**src/rtl/cdb_arbiter.sv**
```systemverilog
// rtl/cdb_arbiter.sv - three-unit result holding slots with round-robin common-data-bus broadcast
//
// Purpose: each execution unit (0 = adder, 1 = multiplier, 2 = load) hands a
// tagged result to its own one-entry holding slot. Every cycle one pending slot
// is granted round-robin and its entry is broadcast on the registered CDB
// outputs at the next edge.
//
// Ports:
//   clk       - rising-edge clock
//   nRST      - asynchronous active-low reset
//   req       - per-unit result-valid request
//   labelIn   - packed per-unit result tags, unit k at [k*LABEL_W +: LABEL_W]
//   dataIn    - packed per-unit result data, unit k at [k*DATA_W +: DATA_W]
//   ready     - per-unit ready; transfer when req[k] & ready[k] at an edge
//   BCEN      - registered broadcast enable
//   BClabel   - registered broadcast tag
//   BCdata    - registered broadcast data
//   pending   - per-unit holding-slot valid
//   bcCount   - saturating count of broadcasts issued
module cdb_arbiter #(
  parameter int LABEL_W = 5,
  parameter int DATA_W  = 32
) (
  input  logic                 clk,
  input  logic                 nRST,
  input  logic [2:0]           req,
  input  logic [3*LABEL_W-1:0] labelIn,
  input  logic [3*DATA_W-1:0]  dataIn,
  output logic [2:0]           ready,
  output logic                 BCEN,
  output logic [LABEL_W-1:0]   BClabel,
  output logic [DATA_W-1:0]    BCdata,
  output logic [2:0]           pending,
  output logic [15:0]          bcCount
);

  logic [2:0]         slot_valid_q, slot_valid_d;
  logic [LABEL_W-1:0] slot_label_q [3];
  logic [LABEL_W-1:0] slot_label_d [3];
  logic [DATA_W-1:0]  slot_data_q  [3];
  logic [DATA_W-1:0]  slot_data_d  [3];
  logic [1:0]         ptr_q, ptr_d;
  logic               bcen_q, bcen_d;
  logic [LABEL_W-1:0] bclabel_q, bclabel_d;
  logic [DATA_W-1:0]  bcdata_q, bcdata_d;
  logic [15:0]        bc_count_q, bc_count_d;

  logic [1:0] ptr_eff;
  logic [2:0] cand;
  logic [2:0] grant_oh;
  logic [1:0] grant_idx;
  logic       grant_any;
  logic [2:0] accept;

  // Round-robin search starting at ptr; an illegal pointer of 3 starts at 0.
  always_comb begin
    ptr_eff   = (ptr_q == 2'd3) ? 2'd0 : ptr_q;
    grant_oh  = '0;
    grant_idx = '0;
    grant_any = 1'b0;
    cand      = '0;
    for (int i = 0; i < 3; i++) begin
      cand = {1'b0, ptr_eff} + 3'(i);
      if (cand >= 3'd3) cand = cand - 3'd3;
      if (!grant_any && slot_valid_q[cand[1:0]]) begin
        grant_any             = 1'b1;
        grant_idx             = cand[1:0];
        grant_oh[cand[1:0]]   = 1'b1;
      end
    end
  end

  // A slot being drained this cycle can accept a new entry at the same edge.
  assign ready = ~slot_valid_q | grant_oh;

  always_comb begin
    slot_valid_d = slot_valid_q;
    for (int k = 0; k < 3; k++) begin
      slot_label_d[k] = slot_label_q[k];
      slot_data_d[k]  = slot_data_q[k];
      // Tag 0 means "no result": the handshake completes but nothing is held.
      accept[k] = req[k] && ready[k] && (labelIn[k*LABEL_W +: LABEL_W] != '0);
      if (accept[k]) begin
        slot_valid_d[k] = 1'b1;
        slot_label_d[k] = labelIn[k*LABEL_W +: LABEL_W];
        slot_data_d[k]  = dataIn[k*DATA_W +: DATA_W];
      end else if (grant_oh[k]) begin
        slot_valid_d[k] = 1'b0;
      end
    end

    bcen_d     = grant_any;
    bclabel_d  = '0;
    bcdata_d   = '0;
    ptr_d      = ptr_eff;
    bc_count_d = bc_count_q;
    if (grant_any) begin
      bclabel_d = slot_label_q[grant_idx];
      bcdata_d  = slot_data_q[grant_idx];
      ptr_d     = (grant_idx == 2'd2) ? 2'd0 : grant_idx + 2'd1;
      if (bc_count_q != 16'hFFFF) bc_count_d = bc_count_q + 16'd1;
    end
  end

  always_ff @(posedge clk or negedge nRST) begin
    if (!nRST) begin
      slot_valid_q <= '0;
      for (int k = 0; k < 3; k++) begin
        slot_label_q[k] <= '0;
        slot_data_q[k]  <= '0;
      end
      ptr_q      <= '0;
      bcen_q     <= 1'b0;
      bclabel_q  <= '0;
      bcdata_q   <= '0;
      bc_count_q <= '0;
    end else begin
      slot_valid_q <= slot_valid_d;
      for (int k = 0; k < 3; k++) begin
        slot_label_q[k] <= slot_label_d[k];
        slot_data_q[k]  <= slot_data_d[k];
      end
      ptr_q      <= ptr_d;
      bcen_q     <= bcen_d;
      bclabel_q  <= bclabel_d;
      bcdata_q   <= bcdata_d;
      bc_count_q <= bc_count_d;
    end
  end

  assign BCEN    = bcen_q;
  assign BClabel = bclabel_q;
  assign BCdata  = bcdata_q;
  assign pending = slot_valid_q;
  assign bcCount = bc_count_q;

endmodule

```
**config.mk**
```make
export PLATFORM = ihp-sg13g2
export DESIGN_NAME = cdb_arbiter
export DESIGN_NICKNAME = d
export VERILOG_FILES = /design/src/rtl/cdb_arbiter.sv
export SDC_FILE = /design/constraint.sdc
export NUM_CORES = 1
export LEC_CHECK = 0
export BUFFER_PORTS_ARGS = -buffer_cell sg13g2_buf_4
export CAP_MARGIN = 30
export CORE_MARGIN = 20
export CORE_UTILIZATION = 50
export CTS_BUF_LIST = sg13g2_buf_8
export DETAILED_ROUTE_END_ITERATION = 7
export GPL_ROUTABILITY_DRIVEN = 1
export PLACE_DENSITY = 0.79
export SLEW_MARGIN = 20
export SYNTH_ARGS = -nofsm -noshare
export SYNTH_HDL_FRONTEND = slang
export SYNTH_SLANG_ARGS = --single-unit
export TNS_END_PERCENT = 20
```
**constraint.sdc**
```tcl
create_clock -name clk -period 2.9 [get_ports clk]
set_input_delay 0.29 -clock clk [delete_from_list [all_inputs] [get_ports clk]]
set_output_delay 0.29 -clock clk [all_outputs]
set_load 0.02 [all_outputs]
```
==> metrics.md, run 1 <==
| Metric | Value |
|---|---|
| VDD IR max | approximately 0.0091 V |
| Max incr delay on CP | ~0.26 ns |
| Placement Setup Slack | 0.8323 ns |
| Final Critical Period | 2.100 ns |
| Hold WC Path Type | in -> reg |
| Max Cap Violations | 0 |
| First-pass GRT wire length | roughly 42 mm |
| Die area | 40,890 µm² |
| # fillers | about 1,100 |
| Die width | 202.2 µm |
| DP HPWL | 22.13 mm |
| Seq pwr share | 0.526 |
| Multiplexer share of the synthesized area | 0.1545 |
| Vias per cell | 6.219 |
| Metal2 wire length | 14.91 mm |
| Largest net degree at the start of global routing | 17 |
| Clock sink count | between 150 and 200 |
| Most frequent cells in the layout | buf_4 (175), dfrbpq_1 (170), mux2_1 (112), buf_1 (78), buf_8 (49) |
| Metal3 WL | 12.23 mm |
| Top cells by area, synth | dfrbpq_1 (63%), mux2_1 (15%), a21oi_1 (3.2%) |
| Final Skew | 0.004985 ns |
| CTS buffer count | 49 |
| Final Hold Fails | 0 |
| Startpoint type of the worst setup path | flip-flop |
| NetSw | approximately 2.3 mW |
| Slowest-stage cell, CP | buf_1 |
| Avg Cell Area, Syn | 23.33 µm² |
| Rel. slew slack | 0.8879 |
| Post-Synthesis Cells | 564 |
| Number of global-route vias before repair | 5,551 |
| Clock Pin Slew Worst Setup and Hold Paths | 0.03 ns |
| Row cnt | 42 |
| IO buf count | 175 |
| Register area share after synthesis | 0.6330 |
| CP Capture Type | flip-flop |
| Post-synthesis xor/xnor area fraction | 0.008826 |
| Layout area overhead | 28.97% |
| ANT cells | 0 |
| Synth top area share | 0.6330 |
| Most used cell, CP | buf_1 |
| CTS Buffer Depth | 3 |
| Worst-path maximum fanout | 8 |
| # setup viols final | 0 |
| Int Pwr | 7.298 mW |
| Pwr dens | 567.7 nW/µm² |
| TNS Setup | 0 ns |
| Largest family of logic cells by synthesized area | multiplexers |
| Prevailing post-synth register cell | dfrbpq_1 |
| Post-synthesis simple-gate area fraction | 0.06564 |
| TritonCTS clock tree | built |
| DR WL/cell | 33.18 µm |
| Initial antenna violation count | 0 |
| Layout Nets | 942 |
| Outcome | complete, but fails checks |
| Violated checks | max-fanout violations |
| Critical path arrival | 2.28 ns |
| Final GP Congestion | just under 0.6 |
| Routed wl Metal4 | 536 µm |
| Setup CP Type | reg -> reg |
| Switching part of the total | 0.2424 |
| Worst setup margin | 0.7996 ns |
| Wirelength, routed | 27.68 mm |
| Syn_nets | 680 |
| Clk pwr share | 0.201 |
| Final instance area | between 15,000 and 20,000 µm² |
| Least-Margin Pin Slew | 0.2810 ns |
| Core area | between 20,000 and 30,000 µm² |
| DRC viols | 0 |
| Pins over their fanout limit | 1 |
| Max Fclk | 0.4761 GHz |
| Root buffer cell | buf_8 |
| Die Span Y | 202.2 µm |
| Initial Utilization | 0.5124 |
| Antenna Nets Post-Route | 0 |
| Hold-fix buffers, CTS | 0 |
| Post-synth top area cell | dfrbpq_1 |
| Share of cells above drive strength 1 | 0.2746 |
| #FFs+latches synth | between 150 and 200 |
| H-tree depth | 5 |
| Area fraction in compound gates after synthesis | 0.09698 |
| CP required | ~3 ns |
| 1st-iter DRT viols | roughly 270 |
| I/O Pins | 176 |
| Comb pwr share | 0.273 |
| Commonest non-fill, non-tap cell in the layout | buf_4 |
| Synth unique cells | 28 |
| Synth Warn # | 1 |
| GRT Resource Usage Total | 0.09093 |
| Later-pin clock latency in the skew report | 0.30 ns |
| Worst path cell trace | buf_1 -> nand2b_2 -> a22oi_1 -> buf_1 -> nand2b_1 -> nor2b_2 -> buf_1 -> buf_1 -> mux2_1 |
| Lkg Pwr | 705.2 nW |
| Via count | approximately 5,200 |
| Cts repair resizes | 0 |
| Postcts setup bufs | 0 |
| RSZ-0062 raised after global routing | no |
| Final Cycle Share | 0.7243 |
| Synthesized area | 13,160 µm² |
| Global route overflow | 0 |
| Pre-antenna DRT Iters | 4 |
| Slew Viols, Final | 0 |
| Final core occ | 0.6608 |
| TAP cells | 0 |
| Placed Area | 15,760 µm² |
## stage by stage
stage                     cells  power, mW  hold WS, ns
after floorplan             564      6.750       0.2977
after global placement      775      7.609       0.2812
after detailed placement    775      7.720       0.2959
after CTS                   834      9.671       0.1533
after global routing        834      10.07       0.1429
final                       834      9.635       0.1746
## final timing paths
check                                 start              end  slack [ns]  cells past startpoint
max in group asynchronous              nRST       BClabel[4]        1.85                      5
worst min register to register  bcCount[10]      bcCount[10]        0.30                      1
min in group asynchronous              nRST       BCdata[16]        0.20                      1
worst min-delay path             dataIn[15]  slot_data_q[79]        0.17                      2
worst max-delay path               ptr_q[1]  slot_data_q[58]        0.80                      9
worst max register to register     ptr_q[1]  slot_data_q[58]        0.80                      9
## synthesized netlist by cell type (6+ instances only)
master	count
a22oi_1	38
dfrbpq_1	170
o21ai_1	44
buf_2	11
nand3_1	6
mux2_1	112
buf_4	7
buf_8	8
a21oi_1	47
nand2_1	11
nor2_1	13
buf_1	17
and2_1	39
## power groups by stage
stage | logic [mW] | registers, mW | clock network, mW
2_1_floorplan | 1.61 | 5.14 | 0
6_report | 2.63 | 5.07 | 1.93
3_3_place_gp | 2.55 | 5.06 | 0
4_1_cts | 2.64 | 5.08 | 1.95
3_5_place_dp | 2.63 | 5.09 | 0
5_1_grt | 2.87 | 5.15 | 2.05
## sequential cells by signal, summed over array words and instances, names as in the netlist
register      cells
BCEN              1
pending           3
slot_data_q      96
ptr_q             2
slot_label_q     15
bcCount          16
BClabel           5
BCdata           32
## kinds of logic (layout without fill, tap and decap cells)
kind of cell,Yosys count,in the layout
xor+xnor,8,8
flops,170,170
mux,112,112
simple gates,94,94
compound gates,132,132
buf+inv,48,318
## cell type report
cell class / count / area (µm²) / area share
repair buffers: 254 / 3115 / 0.1836
clock buffers: 49 / 1156 / 0.06811
flip-flops and latches: 170 / 8328 / 0.4908
multi-input cells: 346 / 4289 / 0.2528
clock inverters: 10 / 54.43 / 0.003208
inverters: 5 / 27.22 / 0.001604
## layer usage
| metal | GRT usage | vias to the layer above | part of all wire |
|---|---|---|---|
| Metal1 | - | 2682 | - |
| Metal2 | 0.2312 | 2397 | 0.54 |
| Metal3 | 0.1424 | 108 | 0.44 |
| Metal4 | 0 | 0 | 0.019 |
| Metal5 | 0 | - | 0 |
## critical path: cells and delay by family, from the launching register on
| kind | cells | cell delay (ns) |
|---|---|---|
| AND/OR/NAND/NOR | 3 | 0.49 |
| flip-flops | 1 | 0.19 |
| AO/OA/AOI/OAI | 1 | 0.23 |
| multiplexers | 1 | 0.23 |
| buffers and inverters | 4 | 0.83 |
Power figures use the tool's default switching activity.
==> run 2, diff against run 1 <==
Clock period 2.9 ns to 2.2 ns, I/O delays scaled along.
==> metrics.md, run 2 (synthesized netlist as in run 1, its figures left out) <==
| Metric | Value |
|---|---|
| Outcome | complete, but fails checks |
| Violated checks | max-fanout violations |
| R2R depth | 9 |
| IO buf count | roughly 180 |
| Hold WC Path Type | in -> reg |
| RSZ-0062 raised after global routing | no |
| Share of cells above drive strength 1 | 0.2780 |
| Startpoint type of the worst setup path | flip-flop |
| Initial Utilization | 0.5124 |
| First-pass GRT wire length | 41.52 mm |
| Critical path arrival | 1.90 ns |
| Clock Pin Slew Worst Setup and Hold Paths | 0.03 ns |
| Slew Viols, Final | 0 |
| Pwr dens | ~750 nW/µm² |
| Rel. slew slack | 0.8370 |
| TNS Setup | 0 ns |
| Via count | 5,281 |
| Most frequent cells in the layout | buf_4 (175), dfrbpq_1 (170), mux2_1 (112), buf_1 (78), buf_8 (50) |
| CP required | 2.36 ns |
| CTS Buffer Depth | 3 |
| H-tree depth | 5 |
| Layout area overhead | 29.36% |
| Max reg flops | 96 |
| FF-to-FF Start | ptr_q[1] |
| Vias per cell | between 6 and 7 |
| Worst path cell trace | buf_1 -> nand2b_2 -> a22oi_1 -> buf_1 -> nand2_1 -> buf_1 -> buf_1 -> a22oi_1 -> a21oi_1 |
| R2R Setup Slk | about 0.46 ns |
| Slowest-stage cell, CP | nand2_1 |
| Pins over their fanout limit | 1 |
| CTS buffer count | slightly below 50 |
| Row cnt | 42 |
| Die width | 202.2 µm |
| Postcts setup bufs | 0 |
| GRT Resource Usage Total | 0.09035 |
| Least-Margin Pin Slew | roughly 0.41 ns |
| Worst-path maximum fanout | 8 |
| Final Cycle Share | 0.7887 |
| DR WL/cell | 33.20 µm |
| TAP cells | 0 |
| Setup CP Type | reg -> reg |
| TritonCTS clock tree | built |
| Crit path max-delay family | buffers and inverters |
| Global route overflow | 0 |
| Commonest non-fill, non-tap cell in the layout | buf_4 |
| Worst path bufs/invs | 4 |
| Max Cap Violations | 0 |
| Inst Count DP | 779 |
| Pre-antenna DRT Iters | 5 |
| HP Start | dataIn[52] |
| Final Hold Fails | 0 |
| 1st-iter DRT viols | 302 |
| Final Skew | 0.005959 ns |
| Pwr Total | 12.74 mW |
| Worst hold endpoint | slot_data_q[52] |
| CP Capture Type | flip-flop |
| Number of global-route vias before repair | roughly 5,500 |
| Layout Nets | 946 |
| Largest net degree at the start of global routing | 17 |
| Cts repair resizes | 0 |
| Clock sink count | 170 |
| Later-pin clock latency in the skew report | 0.30 ns |
| DP HPWL | 22.05 mm |
| Hold-fix buffers, CTS | 0 |
| Post-Layout Cell Count | 838 |
| Hold Path Depth | 2 |
| VDD IR max | 0.008143 V |
| Core area | 25,680 µm² |
| Most flops, register | slot_data_q |
| # fillers | approximately 1,100 |
| Max incr delay on CP | approximately 0.21 ns |
| I/O Pins | between 150 and 200 |
| Final Critical Period | approximately 1.7 ns |
| Wirelength, routed | 27.82 mm |
| Die Span Y | around 200 µm |
| Initial antenna violation count | 0 |
| DRC viols | 0 |
| Reg2reg end | BCdata[11] |
| Most used cell, CP | buf_1 |
| # setup viols final | 0 |
| Lkg Pwr | roughly 700 nW |
| Min Hold Slack | 0.1077 ns |
| Final GP Congestion | approximately 0.58 |
| Max Fclk | 0.5763 GHz |
| Root buffer cell | buf_8 |
| Antenna Nets Post-Route | 0 |
| ANT cells | 0 |
| Die area | 40,890 µm² |
[run 2: how the worst max path moves through the flow]
stage | cells after the start | slack (ns) | end | start
2_1_floorplan | 8 | 0.88 | slot_data_q[69] | pending[1]
3_3_place_gp | 8 | 0.57 | slot_data_q[24] | ptr_q[1]
3_5_place_dp | 8 | 0.48 | slot_data_q[23] | ptr_q[1]
4_1_cts | 8 | 0.47 | slot_data_q[15] | ptr_q[1]
5_1_grt | 8 | 0.33 | slot_data_q[18] | ptr_q[1]
6_report | 9 | 0.46 | BCdata[11] | ptr_q[1]
[run 2: per-stage QoR]
step,instance area [µm²],utilization,setup WS (ns)
6_report,17020,0.6628,0.4649
3_5_place_dp,15810,0.6157,0.4821
4_1_cts,17020,0.6628,0.4701
5_1_grt,17020,0.6628,0.3309
3_3_place_gp,15810,0.6157,0.5694
2_1_floorplan,13160,-,0.8788
[run 2: area by class of cell]
| class | instances | area [µm²] | share of cell area |
|---|---|---|---|
| flip-flops and latches | 170 | 8328 | 0.4893 |
| repair buffers | 258 | 3166 | 0.1860 |
| clock buffers | 49 | 1156 | 0.06790 |
| inverters | 5 | 27.22 | 0.001599 |
| clock inverters | 10 | 54.43 | 0.003198 |
| multi-input cells | 346 | 4289 | 0.2520 |
[run 2: where the power goes]
part	switching, mW	internal [mW]
Combinational	1.69	1.83
Sequential	0.519	6.18
Clock	0.889	1.64
[run 2: metal layers]
metal,wire [µm],global-route usage
Metal5,0,0
Metal3,12080,0.1416
Metal4,642,0.001073
Metal2,15100,0.2285
==> run 3, diff against run 2 <==
Settings changed: ABC_AREA set to 1.
Clock period 2.2 ns to 1.6 ns, I/O delays scaled along.
==> metrics.md, run 3 <==
| Metric | Value |
|---|---|
| Final Skew | roughly 0.0061 ns |
| Synth Warn # | 1 |
| Most frequent cells in the layout | buf_4 (193), nand2_1 (168), dfrbpq_1 (166), o21ai_1 (152), inv_1 (139) |
| Initial antenna violation count | 0 |
| Register area share after synthesis | 0.6035 |
| #FFs+latches synth | 170 |
| Most numerous cell in the Yosys netlist | nand2_1 |
| # fillers | 1,213 |
| Global route overflow | 0 |
| Post-Layout Cell Count | 1,181 |
| Commonest non-fill, non-tap cell in the layout | buf_4 |
| Die Span Y | 206.1 µm |
| Largest net degree at the start of global routing | 17 |
| CP Launch Point | ptr_q[1] |
| Least-Margin Pin Slew | 0.2522 ns |
| IO buf count | approximately 180 |
| Worst path cell trace | inv_2 -> nor2_2 -> nor2_2 -> nand2_1 -> nor2b_2 -> nor2b_2 -> buf_2 -> nand3b_1 -> nand3_1 -> nand3_1 -> buf_2 -> buf_8 -> buf_4 -> o21ai_1 |
| Avg Cell Area, Syn | 16.35 µm² |
| I/O Pins | 176 |
| Crit path max-delay family | simple AND/OR/NAND/NOR gates |
| Pwr Total | about 21 mW |
| Max incr delay on CP | about 0.17 ns |
| Wirelength, routed | 30.60 mm |
| First-pass GRT wire length | 45.33 mm |
| Worst setup margin | -0.02793 ns |
| Metal2 wire length | 17.12 mm |
| ANT cells | 0 |
| Vias per cell | 5.613 |
| Synth top area share | 0.6035 |
| Rel. slew slack | 0.8994 |
| Max Fclk | 0.6143 GHz |
| FF-to-FF Start | ptr_q[1] |
| CP required | 1.77 ns |
| H-tree depth | 5 |
| Number of global-route vias before repair | 6,625 |
| Share of cells above drive strength 1 | 0.3006 |
| HP Start | dataIn[5] |
| Layout Nets | 1,287 |
| 1st-iter DRT viols | ~400 |
| Top cells by area, synth | dfrbpq_1 (60%), o21ai_1 (10%), nand2_1 (9.3%) |
| Outcome | complete, but fails checks |
| Most flops, register | slot_data_q |
| Prevailing post-synth register cell | dfrbpq_1 |
| Core area | 26,920 µm² |
| Placed Area | 17,040 µm² |
| RSZ-0062 raised after global routing | yes |
| Clock Pin Slew Worst Setup and Hold Paths | around 0.030 ns |
| Synth unique cells | 25 |
| Pwr dens | 1082 nW/µm² |
| Later-pin clock latency in the skew report | a little over 0.3 ns |
| Root buffer cell | buf_8 |
| CTS Buffer Depth | 3 |
| # setup viols final | 11 |
| CP Capture Type | flip-flop |
| Multi-input gate area | 4316 µm² |
| R2R Setup Slk | -0.03 ns |
| Max reg flops | 96 |
| Die width | approximately 200 µm |
| Register area | 8335 µm² |
| Die area | approximately 42,000 µm² |
| Final instance area | roughly 19,000 µm² |
| Routed wl Metal4 | 942 µm |
| Row cnt | 43 |
| CTS buffer count | 49 |
| Hold WC Path Type | in -> reg |
| Max Cap Violations | 0 |
| Worst-path maximum fanout | 8 |
| Critical path arrival | around 1.8 ns |
| Setup CP Type | reg -> reg |
| Slowest-stage cell, CP | dfrbpq_1 |
| Startpoint type of the worst setup path | flip-flop |
| Violated checks | max-fanout violations, negative setup slack |
| Post-synth top area cell | dfrbpq_1 |
| Pins over their fanout limit | 1 |
| GRT Resource Usage Total | 0.09438 |
| Clock sink count | between 150 and 200 |
| DR WL/cell | between 20 and 30 µm |
| TAP cells | 0 |
| Synth top cells by count | nand2_1 (177), dfrbpq_1 (170), o21ai_1 (152), inv_1 (131), a21oi_1 (77) |
| Final Cycle Share | 1.017 |
| Final core occ | 0.7048 |
| Synthesized area | about 14,000 µm² |
| Via count | roughly 6,600 |
| DRC viols | 0 |
| TritonCTS clock tree | built |
| Post-Synthesis Cells | 844 |
| Lkg Pwr | about 660 nW |
| Inst Count DP | 1,097 |
| Syn_nets | 960 |
| Antenna Nets Post-Route | 0 |
| Metal3 WL | 12.53 mm |
| Worst path bufs/invs | 5 |
| Final Hold Fails | 0 |
| DP HPWL | 23.77 mm |
| VDD IR max | 0.01138 V |
| Final GP Congestion | 0.5407 |
| Pre-antenna DRT Iters | 4 |
| Slew Viols, Final | 0 |
| Initial Utilization | 0.5127 |
| Layout area overhead | 37.46% |
| Final Critical Period | ~1.6 ns |
run 3: cell types whose count changed in the layout (fill, tap and decap cells not counted), sizes merged, moves of 4 or more:
cell         change
a22oi           -37
dlygate4sd3      +6
nand2b           -4
o21ai          +108
inv            +128
nor2             -6
mux2           -112
buf             +63
nand3           +22
a21oi           +30
nand2          +189
and2            -39
run 3: timing repair:
action,in CTS,in global routing
endpoints found under the hold margin,0,6
endpoints found under the setup margin,69,163
pin swaps,2,9
setup buffers,5,14
hold buffers,0,6
gates resized for setup,10,92
run 3: area by class of cell:
cell class / count / area share
clock buffers: 49 / 0.06093
clock inverters: 12 / 0.003443
inverters: 131 / 0.03816
multi-input cells: 492 / 0.2275
flip-flops and latches: 170 / 0.4394
repair buffers: 327 / 0.2305
run 3: metal layers:
layer | global-route usage | share of wire
Metal2 | 0.2488 | 0.56
Metal5 | 0 | 0.00020
Metal3 | 0.1405 | 0.41
Metal4 | 0.0008458 | 0.031
run 3: power breakdown:
group	switching (mW)	internal [mW]
Clock	1.24	2.26
Sequential	0.709	8.72
Combinational	4.09	3.51
run 3: worst min-delay path, cell delays in order:
cell and delay [ns]:
buf_4 0.06, inv_1 0.03, o21ai_1 0.05
run 3: logic make-up (layout without fill, tap and decap cells):
logic type / after synthesis / in the layout / share of synthesized area
simple gates: 253 / 253 / 0.1483
compound gates: 232 / 232 / 0.1533
buf+inv: 182 / 519 / 0.08756
flops: 170 / 170 / 0.6035
xor+xnor: 7 / 7 / 0.007363
run 3: stage by stage:
stage	setup slack (ns)	TNS [ns]	hold slack [ns]
after global placement	0.02258	0	0.2766
after global routing	-0.1455	-6.372	-0.001088
after CTS	-0.01022	-0.01909	0.007550
after floorplan	-0.04219	-0.4437	0.2570
final	-0.02793	-0.1120	0.02289
after detailed placement	-0.05896	-1.011	0.2805
run 3: path summary, 6_finish.rpt:
path / end / depth (start not counted)
max in group asynchronous: slot_data_q[53] / 4
worst min-delay path: slot_data_q[69] / 3
worst max register to register: slot_data_q[78] / 14
min in group asynchronous: BCdata[5] / 1
worst min register to register: slot_data_q[75] / 2
worst max-delay path: slot_data_q[78] / 14
